==> src/rtl/blft_wb.sv <==
// blft_wb: write-back stage after the bilateral filter.
// Buffers filtered pixels in a small FIFO and writes them one at a time to the
// output image memory over a req/ack port. Keeps a written-pixel count, a
// running checksum, a sticky overflow flag and a sticky done flag.
//
// Ports:
//   clk, rst        clock, asynchronous active-high reset
//   in_valid        filtered pixel present this cycle
//   in_addr/in_data pixel address {row,col} and value
//   in_finish       filter finished (level)
//   mem_req         write request (stage full)
//   mem_addr/wdata  write address/data, stable while mem_req=1
//   mem_ack         write accepted this cycle
//   overflow        sticky: a pixel was dropped
//   pix_cnt         completed writes, saturating at 65536
//   checksum        sum of written data mod 2^24
//   done            sticky completion flag
module blft_wb #(
   parameter int DEPTH = 8,
   parameter int AW    = 16,
   parameter int DW    = 8
) (
   input  logic          clk,
   input  logic          rst,
   input  logic          in_valid,
   input  logic [AW-1:0] in_addr,
   input  logic [DW-1:0] in_data,
   input  logic          in_finish,
   output logic          mem_req,
   output logic [AW-1:0] mem_addr,
   output logic [DW-1:0] mem_wdata,
   input  logic          mem_ack,
   output logic          overflow,
   output logic [16:0]   pix_cnt,
   output logic [23:0]   checksum,
   output logic          done
);

   localparam int PW = $clog2(DEPTH);

   typedef enum logic [1:0] {
      RUN   = 2'd0,
      DRAIN = 2'd1,
      FIN   = 2'd2
   } state_t;

   state_t              state;
   logic [AW+DW-1:0]    fifo_mem [DEPTH];
   // One extra pointer bit distinguishes full from empty.
   logic [PW:0]         wr_ptr;
   logic [PW:0]         rd_ptr;

   logic                fifo_empty;
   logic                fifo_full;
   logic                push_req;
   logic                load;
   logic                push;
   logic                drop;
   logic                write_done;
   logic [AW+DW-1:0]    head;

   // Handshake and FIFO control decode.
   always_comb begin
      fifo_empty = (wr_ptr == rd_ptr);
      fifo_full  = (wr_ptr[PW] != rd_ptr[PW]) &&
                   (wr_ptr[PW-1:0] == rd_ptr[PW-1:0]);
      push_req   = in_valid && (state == RUN);
      load       = !fifo_empty && (!mem_req || mem_ack);
      // A full FIFO still accepts a push when the head leaves in the same cycle;
      // the slot being read is the slot being written, and the read sees the old word.
      push       = push_req && (!fifo_full || load);
      drop       = push_req && fifo_full && !load;
      write_done = mem_req && mem_ack;
      head       = fifo_mem[rd_ptr[PW-1:0]];
   end

   // FIFO storage; contents need no reset because the pointers define validity.
   always_ff @(posedge clk) begin
      if (push) begin
         fifo_mem[wr_ptr[PW-1:0]] <= {in_addr, in_data};
      end
   end

   // Pointers, write stage, counters, flags and the RUN/DRAIN/FIN sequencer.
   always_ff @(posedge clk or posedge rst) begin
      if (rst) begin
         wr_ptr    <= '0;
         rd_ptr    <= '0;
         mem_req   <= 1'b0;
         mem_addr  <= '0;
         mem_wdata <= '0;
         overflow  <= 1'b0;
         pix_cnt   <= 17'd0;
         checksum  <= 24'd0;
         done      <= 1'b0;
         state     <= RUN;
      end else begin
         if (push) begin
            wr_ptr <= wr_ptr + 1'b1;
         end
         if (load) begin
            rd_ptr                <= rd_ptr + 1'b1;
            {mem_addr, mem_wdata} <= head;
            mem_req               <= 1'b1;
         end else if (write_done) begin
            mem_req <= 1'b0;
         end
         if (drop) begin
            overflow <= 1'b1;
         end
         if (write_done) begin
            if (pix_cnt != 17'd65536) begin
               pix_cnt <= pix_cnt + 17'd1;
            end
            checksum <= checksum + 24'(mem_wdata);
         end
         case (state)
            RUN: begin
               if (in_finish) begin
                  state <= DRAIN;
               end
            end
            DRAIN: begin
               if (fifo_empty && !mem_req) begin
                  state <= FIN;
                  done  <= 1'b1;
               end
            end
            FIN: begin
               done <= 1'b1;
            end
            default: begin
               state <= RUN;
            end
         endcase
      end
   end

endmodule

==> config.mk <==
export PLATFORM = asap7
export DESIGN_NAME = blft_wb
export DESIGN_NICKNAME = d
export VERILOG_FILES = /design/src/rtl/blft_wb.sv
export SDC_FILE = /design/constraint.sdc
export NUM_CORES = 1
export LEC_CHECK = 0
export BUFFER_PORTS_ARGS = -buffer_cell BUFx4_ASAP7_75t_R
export CAP_MARGIN = 20
export CORE_MARGIN = 1.2
export CORE_UTILIZATION = 36
export CORNER = TC
export CTS_CLUSTER_SIZE = 8
export DETAILED_ROUTE_END_ITERATION = 6
export SETUP_SLACK_MARGIN = 5.0
export SKIP_LAST_GASP = 1
export SYNTH_ARGS = -nofsm -noshare
export SYNTH_HDL_FRONTEND = slang
export SYNTH_SLANG_ARGS = --single-unit
==> constraint.sdc <==
# times in ps, capacitances in fF
create_clock -name clk -period 785 [get_ports clk]
set_input_delay 157 -clock clk [delete_from_list [all_inputs] [get_ports clk]]
set_output_delay 157 -clock clk [all_outputs]
set_load 3 [all_outputs]
=== After elaboration in Yosys (flattened, before gate mapping) ===
Memories as Yosys holds them, arrays and structs flattened. A register that Yosys moved wholly into a read port is not among the register bits.
Cells that the tools add are included.
Widths: inputs -> output; s select.

* Bits in registers: 54
* RAM bits: 192
* Input bits: 29
* Output and inout port bits: 68
* Word-level logic and storage cells: 51
* Memories: 1

{| class="wikitable"
|+ Memories
! memory !! words !! bits a word !! rd ports !! clocked after Yosys merged registers in !! write ports !! line !! text
|-
| fifo_mem || 8 || 24 || 1 || 1 || 1 || 48 || <nowiki>logic [AW+DW-1:0] fifo_mem [DEPTH];</nowiki>
|}

* Add/subtract/negate cells: 4
* Eq/ne operators: 8
* Multiplexer cells: 9
* Bitwise operators: 1
* Reduce and logical (&&, ||, !) cells: 20

{| class="wikitable"
|+ Operator list
! operator !! count
|-
| $add 24x8->24 || 1
|-
| $add 17x1->17 const B || 1
|-
| $ne 17x17->1 const B || 1
|-
| $add 4x1->4 const B || 2
|-
| $logic_and 1x1->1 || 8
|-
| $pmux 2 s3 || 1
|-
| $mux 1 || 5
|-
| $eq 4x4->1 || 1
|-
| $logic_not 1->1 || 4
|-
| $mux 2 || 2
|-
| $ne 2x2->1 const B || 2
|-
| $reduce_and 2->1 || 2
|-
| $reduce_bool 2->1 || 2
|-
| $eq 3x3->1 || 1
|-
| $reduce_and 3->1 || 1
|-
| $eq 2x1->1 const B || 1
|-
| $eq 2x2->1 const B || 1
|-
| $logic_not 2->1 || 1
|-
| $logic_or 1x1->1 || 2
|-
| $pmux 1 s2 || 1
|-
| $ne 1x1->1 || 1
|-
| $not 1->1 || 1
|}

=== Logic depth before layout (Yosys ltp) ===
Gate-level depths: netlist of the first run.

* Depth in word-level cells: 7
* Gate-level depth with buffers: 9
* Gate-level depth less buffers: 8

=== Least setup slack after synthesis of the first run ===
OpenSTA, ideal clock, no wires.

* Path type: input port to flip-flop
* Start: in mem_ack
* End: mem fifo_mem[7][10] (netlist bit)
* Library setup time: 18.0 ps
* Data arrival time: 383.8 ps
* Data required time: 767.0 ps
* Slack: 383.2 ps
* Stages on the path: 8
* Buffers on the path: 2
* Cells stage by stage: BUFx3 > NOR2x1 > AND5x2 > OR3x1 > OR3x1 > BUFx3 > NAND2x1 > OA21x2

* Longest elaborated chain between the ends: 6

{| class="wikitable"
|+ Ends and longest elaborated chain
! what !! line !! text
|-
| start: declaration || 32 || <nowiki>input logic mem_ack,</nowiki>
|-
| $logic_or 1x1->1 || 68 || <nowiki>load = !fifo_empty && (!mem_req || mem_ack);</nowiki>
|-
| $logic_and 1x1->1 || 68 ||
|-
| $logic_or 1x1->1 || 71 || <nowiki>push = push_req && (!fifo_full || load);</nowiki>
|-
| $logic_and 1x1->1 || 71 ||
|-
| $mux 1 || 79 || <nowiki>if (push) begin</nowiki>
|-
| $mux 1 (not written as such) || 80 || <nowiki>fifo_mem[wr_ptr[PW-1:0]] <= {in_addr, in_data};</nowiki>
|-
| end: declaration || 48 ||
|}

No other way between the ends.

=== Worst setup path after layout of the first run ===
* Start: reg rd_ptr[0]
* End: reg mem_wdata[2], read port of fifo_mem

* Longest elaborated chain between the ends: 3

{| class="wikitable"
|+ Ends and longest elaborated chain
! what !! line !! text
|-
| start: declaration || 51 || <nowiki>logic [PW:0] rd_ptr;</nowiki>
|-
| start signal: assignment || 102 || <nowiki>rd_ptr <= rd_ptr + 1'b1;</nowiki>
|-
| $eq 4x4->1 || 64 || <nowiki>fifo_empty = (wr_ptr == rd_ptr);</nowiki>
|-
| $logic_not 1->1 || 68 ||
|-
| $logic_and 1x1->1 || 68 ||
|-
| end: declaration || 31 || <nowiki>output logic [DW-1:0] mem_wdata,</nowiki>
|}

Parallel ways exist; a longest one is shown, timed or not.
A chain may end at the register's enable or synchronous reset.

==> results of run 1 <==
-- critical path, stage by stage, from the launching register on --
cell	delay [ps]
DFFASRHQNx1	67
BUFx10	46
INVx1	127
OA211x2	88
AO21x1	25
OA211x2	35
AO21x1	24
-- cell type report --
cell class                      count  area, sq um
Clock buffer                       60         13.9
Fill cell                        2392          297
Inverter                          153         6.74
Multi-Input combinational cell    855         86.7
Sequential cell                   270         85.6
Tap cell                          166         4.84
Tie cell                           78         3.41
Timing Repair Buffer              109         11.2
-- logic make-up after synthesis --
kind of cell    share of synthesized area
other cells                      0.000234
simple gates                        0.195
fa+ha+maj                         0.00600
xor+xnor                           0.0491
flops                               0.457
compound gates                      0.214
buf+inv                            0.0794
-- synth_stat cells, types with 2 or more instances --
| cell type | instances | share of area |
|---|---|---|
| NAND2x1 | 221 | 0.10 |
| DFFHQNx1 | 192 | 0.30 |
| INVx1 | 152 | 0.036 |
| OA21x2 | 146 | 0.080 |
| AO21x1 | 101 | 0.047 |
| OA211x2 | 98 | 0.061 |
| DFFASRHQNx1 | 78 | 0.16 |
| NOR2x1 | 60 | 0.028 |
| XNOR2x2 | 47 | 0.040 |
| BUFx2 | 45 | 0.018 |
| OR3x1 | 44 | 0.021 |
| OR2x2 | 33 | 0.015 |
| OAI21x1 | 30 | 0.019 |
| BUFx3 | 24 | 0.011 |
| BUFx6f | 19 | 0.015 |
| AND2x2 | 14 | 0.0065 |
| AND3x1 | 9 | 0.0042 |
| AND4x1 | 9 | 0.0049 |
| MAJx2 | 7 | 0.0049 |
| OR4x1 | 7 | 0.0038 |
| OR5x1 | 6 | 0.0037 |
| XOR2x2 | 6 | 0.0051 |
| AND5x1 | 4 | 0.0025 |
| XNOR2x1 | 4 | 0.0037 |
| OA31x2 | 2 | 0.0023 |
-- report_power, final --
part / leakage [nW] / internal (mW) / switching (mW) / total (mW)
sequential: 55.4 / 0.621 / 0.105 / 0.726
clock: 21.0 / 0.357 / 0.177 / 0.534
combinational: 109 / 0.469 / 0.386 / 0.855
-- how the worst min path moves through the flow --
stage,start,to,cells after the start
floorplan,fifo_mem[6][0],fifo_mem[6][0],2
global placement,fifo_mem[6][15],fifo_mem[6][15],2
detailed placement,fifo_mem[6][9],fifo_mem[6][9],2
CTS,fifo_mem[6][20],fifo_mem[6][20],2
global route,fifo_mem[6][20],fifo_mem[6][20],2
finish,fifo_mem[6][20],fifo_mem[6][20],2
-- metal layers --
layer | vias up | routed length, microns | part of all wire
M2 | 6685 | 1670 | 0.45
M3 | 465 | 1650 | 0.45
M4 | 84 | 244 | 0.067
M5 | 0 | 104 | 0.028
M6 | 0 | 0 | 0
M7 | - | 0 | 0
M1 | 4681 | - | -
-- flip-flops by register name, indices dropped and copies added, names as in the netlist --
| signal | cells |
|---|---|
| checksum | 24 |
| done | 1 |
| fifo_mem | 192 |
| mem_addr | 16 |
| mem_req | 1 |
| mem_wdata | 8 |
| overflow | 1 |
| pix_cnt | 17 |
| rd_ptr | 4 |
| state | 2 |
| wr_ptr | 4 |
-- metrics by stage --
stage               utilization  setup slack (ps)  total power [mW]  cell area, sq um  instances
finish                    0.417               310              2.12               212       1691
global route              0.417               282              2.19               212       1691
CTS                       0.417               294              2.13               212       1691
detailed placement        0.390               249              1.59               198       1631
global placement          0.390               254              1.59               198       1631
floorplan                     -               383              1.45               191       1444
==> flow_metrics.env, run 1 <==
export IMPL_finalSetupViolCount=0
export IMPL_ctsHoldBuffers=0
export IMPL_vias=11900
export IMPL_use_m3=0.129
export IMPL_wire_per_inst_microns=2.17
export IMPL_start_util=0.367
export IMPL_drv_cap=0
export IMPL_drcViolationCount=0
export IMPL_clock_skew_ps=8.21
export IMPL_grt_setup_unrepaired="false"
export IMPL_rrSetupSlack_ps=310
export IMPL_fp_dieW_microns=25.2
export IMPL_synth_cell_types=34
export IMPL_yosysWarnings=1
export IMPL_portBuffers=96
export IMPL_synthCells=1367
export IMPL_htreeDepth=2
export IMPL_vdd_drop_max_uv=2560
export IMPL_pin_count=97
export IMPL_grt_util_all_layers=0.0689
export IMPL_synth_area_sq_um=187
export IMPL_gr_total_overflow=0
export IMPL_slew_violations=0
export IMPL_via_per_inst=7.05
export IMPL_cts_buffers=39
export IMPL_firstDrtPassIters=4
export IMPL_fmax_mhz=2100
export IMPL_clk_pin_slew_worst_paths_ps=10
export IMPL_hold_path_class="flip-flop to flip-flop"
export IMPL_cts_tree="built"
export IMPL_dieHeight_microns=25.2
export IMPL_crit_start="rd_ptr[0]"
export IMPL_cts_num_sinks=270
export IMPL_r2r_end="mem_wdata[2]"
export IMPL_endpoint="mem_wdata[2]"
export IMPL_insertedDiodeCount=0
export IMPL_cp_end_kind="flip-flop"
export IMPL_ys_async_sr_fraction=0.289
export IMPL_p_leak_nw=186
export IMPL_required_ps=863
export IMPL_avgSynthCellArea_sq_um=0.137
export IMPL_drt_total_wl_microns=3670
export IMPL_setup_tns_ps=0
export IMPL_area_delta_synth_final_pct=13.4
export IMPL_clk_latency_ps=91
export IMPL_cts_resized=0
export IMPL_r2r_start="rd_ptr[0]"
export IMPL_clock_path_buffers=3
export IMPL_ant_nets=0
export IMPL_grt_pass1_vias=10700
export IMPL_finalHoldViolCount=0
export IMPL_max_slew_margin_rel=0.0304
export IMPL_nets=1536
export IMPL_fin_crit_sh=0.605
export IMPL_busiest_layer="M2"
export IMPL_grt_pass1_wl_microns=5720
export IMPL_ys_seq_area_frac=0.457
export IMPL_status="completed"
export IMPL_worstMarginPinSlew_ps=310
export IMPL_dr_first_iter_drc_count=211
export IMPL_dp_hpwl_microns=2210
export IMPL_root_buffer="BUFx8"
export IMPL_groute_layer_m4_usage=0.0201
export IMPL_gp_congestion=0.531
export IMPL_synth_seq_cells=270
export IMPL_die_area_sq_um=635
export IMPL_critical_path_arrival_ps=553
export IMPL_fin_crit_ps=475
export IMPL_rows=83
export IMPL_cp_max_fo=122
export IMPL_use_m2=0.173
export IMPL_grt_max_degree=123
export IMPL_yosys_most_used_dff="DFFHQNx1"
export IMPL_final_common_cell="NAND2x1"
export IMPL_final_cell_mix="221 x NAND2x1, 192 x DFFHQNx1, 150 x INVx1"
export IMPL_crit_type="flip-flop to flip-flop"
export IMPL_power_density_nw_per_um2=9960
export IMPL_whs_ps=64.6
export IMPL_coreArea_sq_um=509
export IMPL_start_kind="flip-flop"
export IMPL_postCtsSetupBuffers=0
export IMPL_drive_gt1_frac=0.347
export IMPL_reg2reg_depth=6
(Power assumes the default switching activity.)
==> run 2: changes to the inputs <==
==> constraint.sdc (replaced) <==
# times in ps, capacitances in fF
create_clock -name clk -period 412 [get_ports clk]
set_input_delay 82.4 -clock clk [delete_from_list [all_inputs] [get_ports clk]]
set_output_delay 82.4 -clock clk [all_outputs]
set_load 3 [all_outputs]
==> run 2 against run 1 <==
Effect of this change: cell area increased by 1.0%; critical path depth increased by 2; critical path type unchanged; wire length increased by 0.44%.
==> flow_metrics.env, run 2 (synthesis results as in run 1) <==
export IMPL_postPlaceCellArea_sq_um=200
export IMPL_power_switching_mw=1.29
export IMPL_area_delta_synth_final_pct=14.5
export IMPL_pin_count=97
export IMPL_final_cell_count_no_fill=1711
export IMPL_pwr_share_comb=0.403
export IMPL_drcViolationCount=0
export IMPL_crit_type="flip-flop to flip-flop"
export IMPL_cts_num_sinks=270
export IMPL_clk_latency_ps=94
export IMPL_seqCellArea_sq_um=85.6
export IMPL_max_slew_margin_rel=0.477
export IMPL_worstMarginPinSlew_ps=167
export IMPL_clock_path_buffers=3
export IMPL_fin_crit_sh=0.902
export IMPL_drive_gt1_frac=0.355
export IMPL_slew_violations=0
export IMPL_clk_pin_slew_worst_paths_ps=10
export IMPL_critical_path_arrival_ps=440
export IMPL_cp_max_fo=12
export IMPL_grt_pass1_wl_microns=5800
export IMPL_wire_per_inst_microns=2.15
export IMPL_share_seq_of_total_power=0.343
export IMPL_required_ps=480
export IMPL_rows=83
export IMPL_dp_cells=1648
export IMPL_p_int_mw=2.75
export IMPL_drt_total_wl_microns=3690
export IMPL_power_density_nw_per_um2=18900
export IMPL_start_util=0.367
export IMPL_htreeDepth=2
export IMPL_dieHeight_microns=25.2
export IMPL_cts_tree="built"
export IMPL_die_area_sq_um=635
export IMPL_cts_resized=0
export IMPL_fin_crit_ps=372
export IMPL_firstDrtPassIters=4
export IMPL_grt_setup_unrepaired="false"
export IMPL_drv_cap=0
export IMPL_finalHoldViolCount=0
export IMPL_dr_first_iter_drc_count=202
export IMPL_start_kind="flip-flop"
export IMPL_p_leak_nw=189
export IMPL_gr_total_overflow=0
export IMPL_nets=1553
export IMPL_finalSetupViolCount=0
export IMPL_fin_area_sq_um=214
export IMPL_portBuffers=96
export IMPL_cts_buffers=39
export IMPL_insertedDiodeCount=0
export IMPL_ant_nets=0
export IMPL_vdd_drop_max_uv=5420
export IMPL_clockPowerShare=0.254
export IMPL_rrSetupSlack_ps=40
export IMPL_via_per_inst=7.04
export IMPL_r2r_start="checksum[0]"
export IMPL_setup_tns_ps=0
export IMPL_grt_util_all_layers=0.0698
export IMPL_status="completed"
export IMPL_grt_pass1_vias=10800
export IMPL_cp_end_kind="flip-flop"
export IMPL_gp_congestion=0.538
export IMPL_fmax_mhz=2690
export IMPL_vias=12100
export IMPL_fp_dieW_microns=25.2
export IMPL_dp_hpwl_microns=2340
export IMPL_multi_input_area_sq_um=86.7
export IMPL_root_buffer="BUFx8"
export IMPL_final_common_cell="NAND2x1"
export IMPL_largest_register_ff_count=192
export IMPL_final_cell_mix="221 x NAND2x1, 192 x DFFHQNx1, 150 x INVx1"
export IMPL_postCtsSetupBuffers=0
export IMPL_p_sw_frac=0.319
export IMPL_clock_skew_ps=9.85
export IMPL_r2r_end="checksum[20]"
export IMPL_fillers=2434
export IMPL_coreArea_sq_um=509
export IMPL_ctsHoldBuffers=0
export IMPL_hold_path_class="input pin to async pin"
export IMPL_grt_max_degree=91
export IMPL_reg2reg_depth=8
-- run 2: cell count changes in the layout (fill, tap and decap cells not counted), sizes merged --
cell	previous run	this run
BUF	169	187
INV	153	154
CKINVDC	0	1
-- run 2: worst max path at each step --
stage	to	depth (start not counted)	slack, ps	startpoint
3_5_place_dp	fifo_mem[6][10]	8	44	mem_ack
6_report	checksum[20]	8	40	checksum[0]
3_3_place_gp	fifo_mem[6][10]	8	43	mem_ack
5_1_grt	checksum[20]	8	34	checksum[0]
4_1_cts	checksum[20]	8	43	checksum[0]
2_1_floorplan	checksum[20]	9	51	checksum[1]
-- run 2: power groups by stage --
stage | logic, mW | registers, mW | clock network, mW
2_1_floorplan | 1.39 | 1.37 | 0
3_3_place_gp | 1.63 | 1.40 | 0
3_5_place_dp | 1.64 | 1.40 | 0
4_1_cts | 1.65 | 1.39 | 1.04
5_1_grt | 1.72 | 1.40 | 1.07
6_report | 1.63 | 1.39 | 1.03
-- run 2: cell type report --
type                       count  area share
inverter                     153      0.0314
timing repair buffer         126      0.0604
clock buffer                  61      0.0638
tie                           78      0.0159
tap                          166      0.0226
clock inverter                 2     0.00245
multi-input combinational    855       0.405
sequential                   270       0.399
-- run 2: critical path, cell delays in order (launching register included) --
cell         delay, ps
DFFASRHQNx1         72
NOR2x1              22
FAx1                30
MAJx2               36
MAJx2               31
OA31x2              28
OAI21x1             46
AND5x1              53
XNOR2x2             25
-- run 2: through the flow --
| stage | utilization | setup slack (ps) | power [mW] | hold WS [ps] |
|---|---|---|---|---|
| finish | 0.421 | 40.3 | 4.04 | 20.5 |
| global route | 0.421 | 33.7 | 4.19 | 18.0 |
| CTS | 0.421 | 43.2 | 4.07 | 17.8 |
| detailed placement | 0.393 | 43.8 | 3.04 | 63.9 |
| global placement | 0.393 | 43.2 | 3.03 | 64.2 |
| floorplan | - | 51.0 | 2.76 | 63.0 |
-- run 2: per-layer routing --
metal / wire length (microns) / share of wire / up-vias / global-route usage
M1: - / - / 4720 / -
M4: 255 / 0.069 / 93 / 0.0179
M5: 121 / 0.033 / 0 / 0.0198
M6: 0 / 0 / 0 / 0
M3: 1690 / 0.46 / 488 / 0.132
M2: 1620 / 0.44 / 6750 / 0.172
M7: 0 / 0 / - / 0
==> run 3: changes to the inputs <==
--- a/config.mk
+++ b/config.mk
@@ -5,7 +5,7 @@
 export SDC_FILE = /design/constraint.sdc
 export NUM_CORES = 1
 export LEC_CHECK = 0
-export BUFFER_PORTS_ARGS = -buffer_cell BUFx4_ASAP7_75t_R
+export BUFFER_PORTS_ARGS = -buffer_cell BUFx2_ASAP7_75t_R
 export CAP_MARGIN = 20
 export CORE_MARGIN = 1.2
 export CORE_UTILIZATION = 36
==> constraint.sdc (replaced) <==
# times in ps, capacitances in fF
create_clock -name clk -period 480 [get_ports clk]
set_input_delay 96 -clock clk [delete_from_list [all_inputs] [get_ports clk]]
set_output_delay 96 -clock clk [all_outputs]
set_load 3 [all_outputs]
==> run 3 against run 2 <==
Effect of this change: critical path depth is 1 lower; wire length is 0.30% higher; final cell count is 0.76% lower; worst hold slack better by 19 ps.
==> flow_metrics.env, run 3 (synthesis results as in run 1) <==
export IMPL_portBuffers=96
export IMPL_finalHoldViolCount=0
export IMPL_dr_first_iter_drc_count=275
export IMPL_clk_pin_slew_worst_paths_ps=10
export IMPL_clk_latency_ps=91
export IMPL_vias=12000
export IMPL_status="completed"
export IMPL_setup_tns_ps=0
export IMPL_final_common_cell="NAND2x1"
export IMPL_groute_layer_m4_usage=0.0201
export IMPL_gp_congestion=0.539
export IMPL_grt_pass1_vias=11000
export IMPL_cp_buffers_inverters=1
export IMPL_slew_violations=0
export IMPL_vdd_drop_max_uv=4990
export IMPL_cts_resized=0
export IMPL_dieHeight_microns=25.2
export IMPL_cts_num_sinks=270
export IMPL_die_area_sq_um=635
export IMPL_grt_max_degree=122
export IMPL_grt_setup_unrepaired="false"
export IMPL_start_kind="flip-flop"
export IMPL_cts_buffers=39
export IMPL_postCtsSetupBuffers=0
export IMPL_wire_per_inst_microns=2.18
export IMPL_crit_slowest_cell="DFFASRHQNx1"
export IMPL_dp_hpwl_microns=2300
export IMPL_grt_util_all_layers=0.0694
export IMPL_nets=1545
export IMPL_gr_total_overflow=0
export IMPL_rows=83
export IMPL_max_slew_margin_rel=0.244
export IMPL_final_cell_mix="221 x NAND2x1, 192 x DFFHQNx1, 150 x INVx1"
export IMPL_fmax_mhz=2650
export IMPL_ant_nets=0
export IMPL_critPathMaxStageDelay_ps=93
export IMPL_crit_type="flip-flop to flip-flop"
export IMPL_use_m2=0.166
export IMPL_cpMostUsedCell="OR3x1"
export IMPL_critical_path_arrival_ps=450
export IMPL_coreArea_sq_um=509
export IMPL_drv_cap=0
export IMPL_via_per_inst=7.09
export IMPL_drive_gt1_frac=0.350
export IMPL_fp_dieW_microns=25.2
export IMPL_clock_skew_ps=8.22
export IMPL_hold_path_class="input pin to flip-flop"
export IMPL_ctsHoldBuffers=0
export IMPL_pre_cts_slack_ps=94.8
export IMPL_root_buffer="BUFx8"
export IMPL_power_density_nw_per_um2=16200
export IMPL_start_util=0.367
export IMPL_cp_end_kind="flip-flop"
export IMPL_insertedDiodeCount=0
export IMPL_p_leak_nw=181
export IMPL_fin_crit_ps=377
export IMPL_path_delay_family="simple AND/OR/NAND/NOR gates"
export IMPL_required_ps=552
export IMPL_area_delta_synth_final_pct=12.3
export IMPL_finalSetupViolCount=0
export IMPL_cts_tree="built"
export IMPL_crit_chain="XNOR2x1 -> AND5x2 -> OR3x1 -> OR3x1 -> BUFx3 -> NAND2x1 -> OA21x2"
export IMPL_use_m3=0.134
export IMPL_drt_total_wl_microns=3700
export IMPL_firstDrtPassIters=4
export IMPL_busiest_layer="M2"
export IMPL_pin_count=97
export IMPL_largest_register_ff_count=192
export IMPL_fin_crit_sh=0.786
export IMPL_cp_max_fo=30
export IMPL_htreeDepth=2
export IMPL_grt_pass1_wl_microns=5760
export IMPL_drcViolationCount=0
export IMPL_worstMarginPinSlew_ps=242
export IMPL_fin_ws_ps=103
export IMPL_rrSetupSlack_ps=103
export IMPL_clock_path_buffers=3
==> run 3: changes by cell type in the layout (fill, tap and decap cells not counted) <==
cell	previous run	this run
CKINVDCx11	1	0
BUFx6f	9	6
INVx8	1	0
BUFx2	20	112
BUFx4	96	0
BUFx16f	35	36
BUFx3	21	16
==> run 3: metrics by stage <==
step | area (sq um) | power (mW) | instances | hold WS [ps] | util
finish | 210 | 3.41 | 1698 | 39.4 | 0.413
global route | 210 | 3.53 | 1698 | 34.0 | 0.413
CTS | 210 | 3.43 | 1698 | 35.3 | 0.413
detailed placement | 197 | 2.56 | 1640 | 64.1 | 0.386
global placement | 197 | 2.55 | 1640 | 64.4 | 0.386
floorplan | 191 | 2.37 | 1444 | 63.0 | -
==> run 3: worst register-to-register path, stage delays in order (launching register included) <==
cell	delay, ps
DFFASRHQNx1	93
XNOR2x1	40
AND5x2	36
OR3x1	43
OR3x1	37
BUFx3	45
NAND2x1	40
OA21x2	25
==> run 3: layout make-up <==
cell class / instances / area, sq um
multi-input cells: 855 / 86.7
clock buffers: 58 / 13.7
tie cells: 78 / 3.41
inverters: 153 / 6.74
well taps: 166 / 4.84
flip-flops and latches: 270 / 85.6
repair buffers: 118 / 9.27
fillers: 2457 / 299
==> run 3: report_power, final <==
group	switching [mW]	total [mW]	leakage, nW	internal [mW]
clock network	0.291	0.870	20.8	0.579
logic	0.629	1.35	105	0.718
registers	0.175	1.19	55.4	1.02
==> run 3: final timing paths <==
check	start	end	cells after the start
worst max-delay path	wr_ptr[0]	fifo_mem[6][13]	7
worst max register to register	wr_ptr[0]	fifo_mem[6][13]	7
min in group asynchronous	rst	checksum[20]	2
worst min-delay path	in_finish	state[0]	2
max in group asynchronous	rst	checksum[10]	3
worst min register to register	fifo_mem[6][22]	fifo_mem[6][22]	2
==> run 3: per-layer routing <==
metal  wire (microns)  part of all wire
M2               1600              0.43
M3               1720              0.47
M4                252             0.068
M5                119             0.032
M6                  0                 0
M7                  0                 0
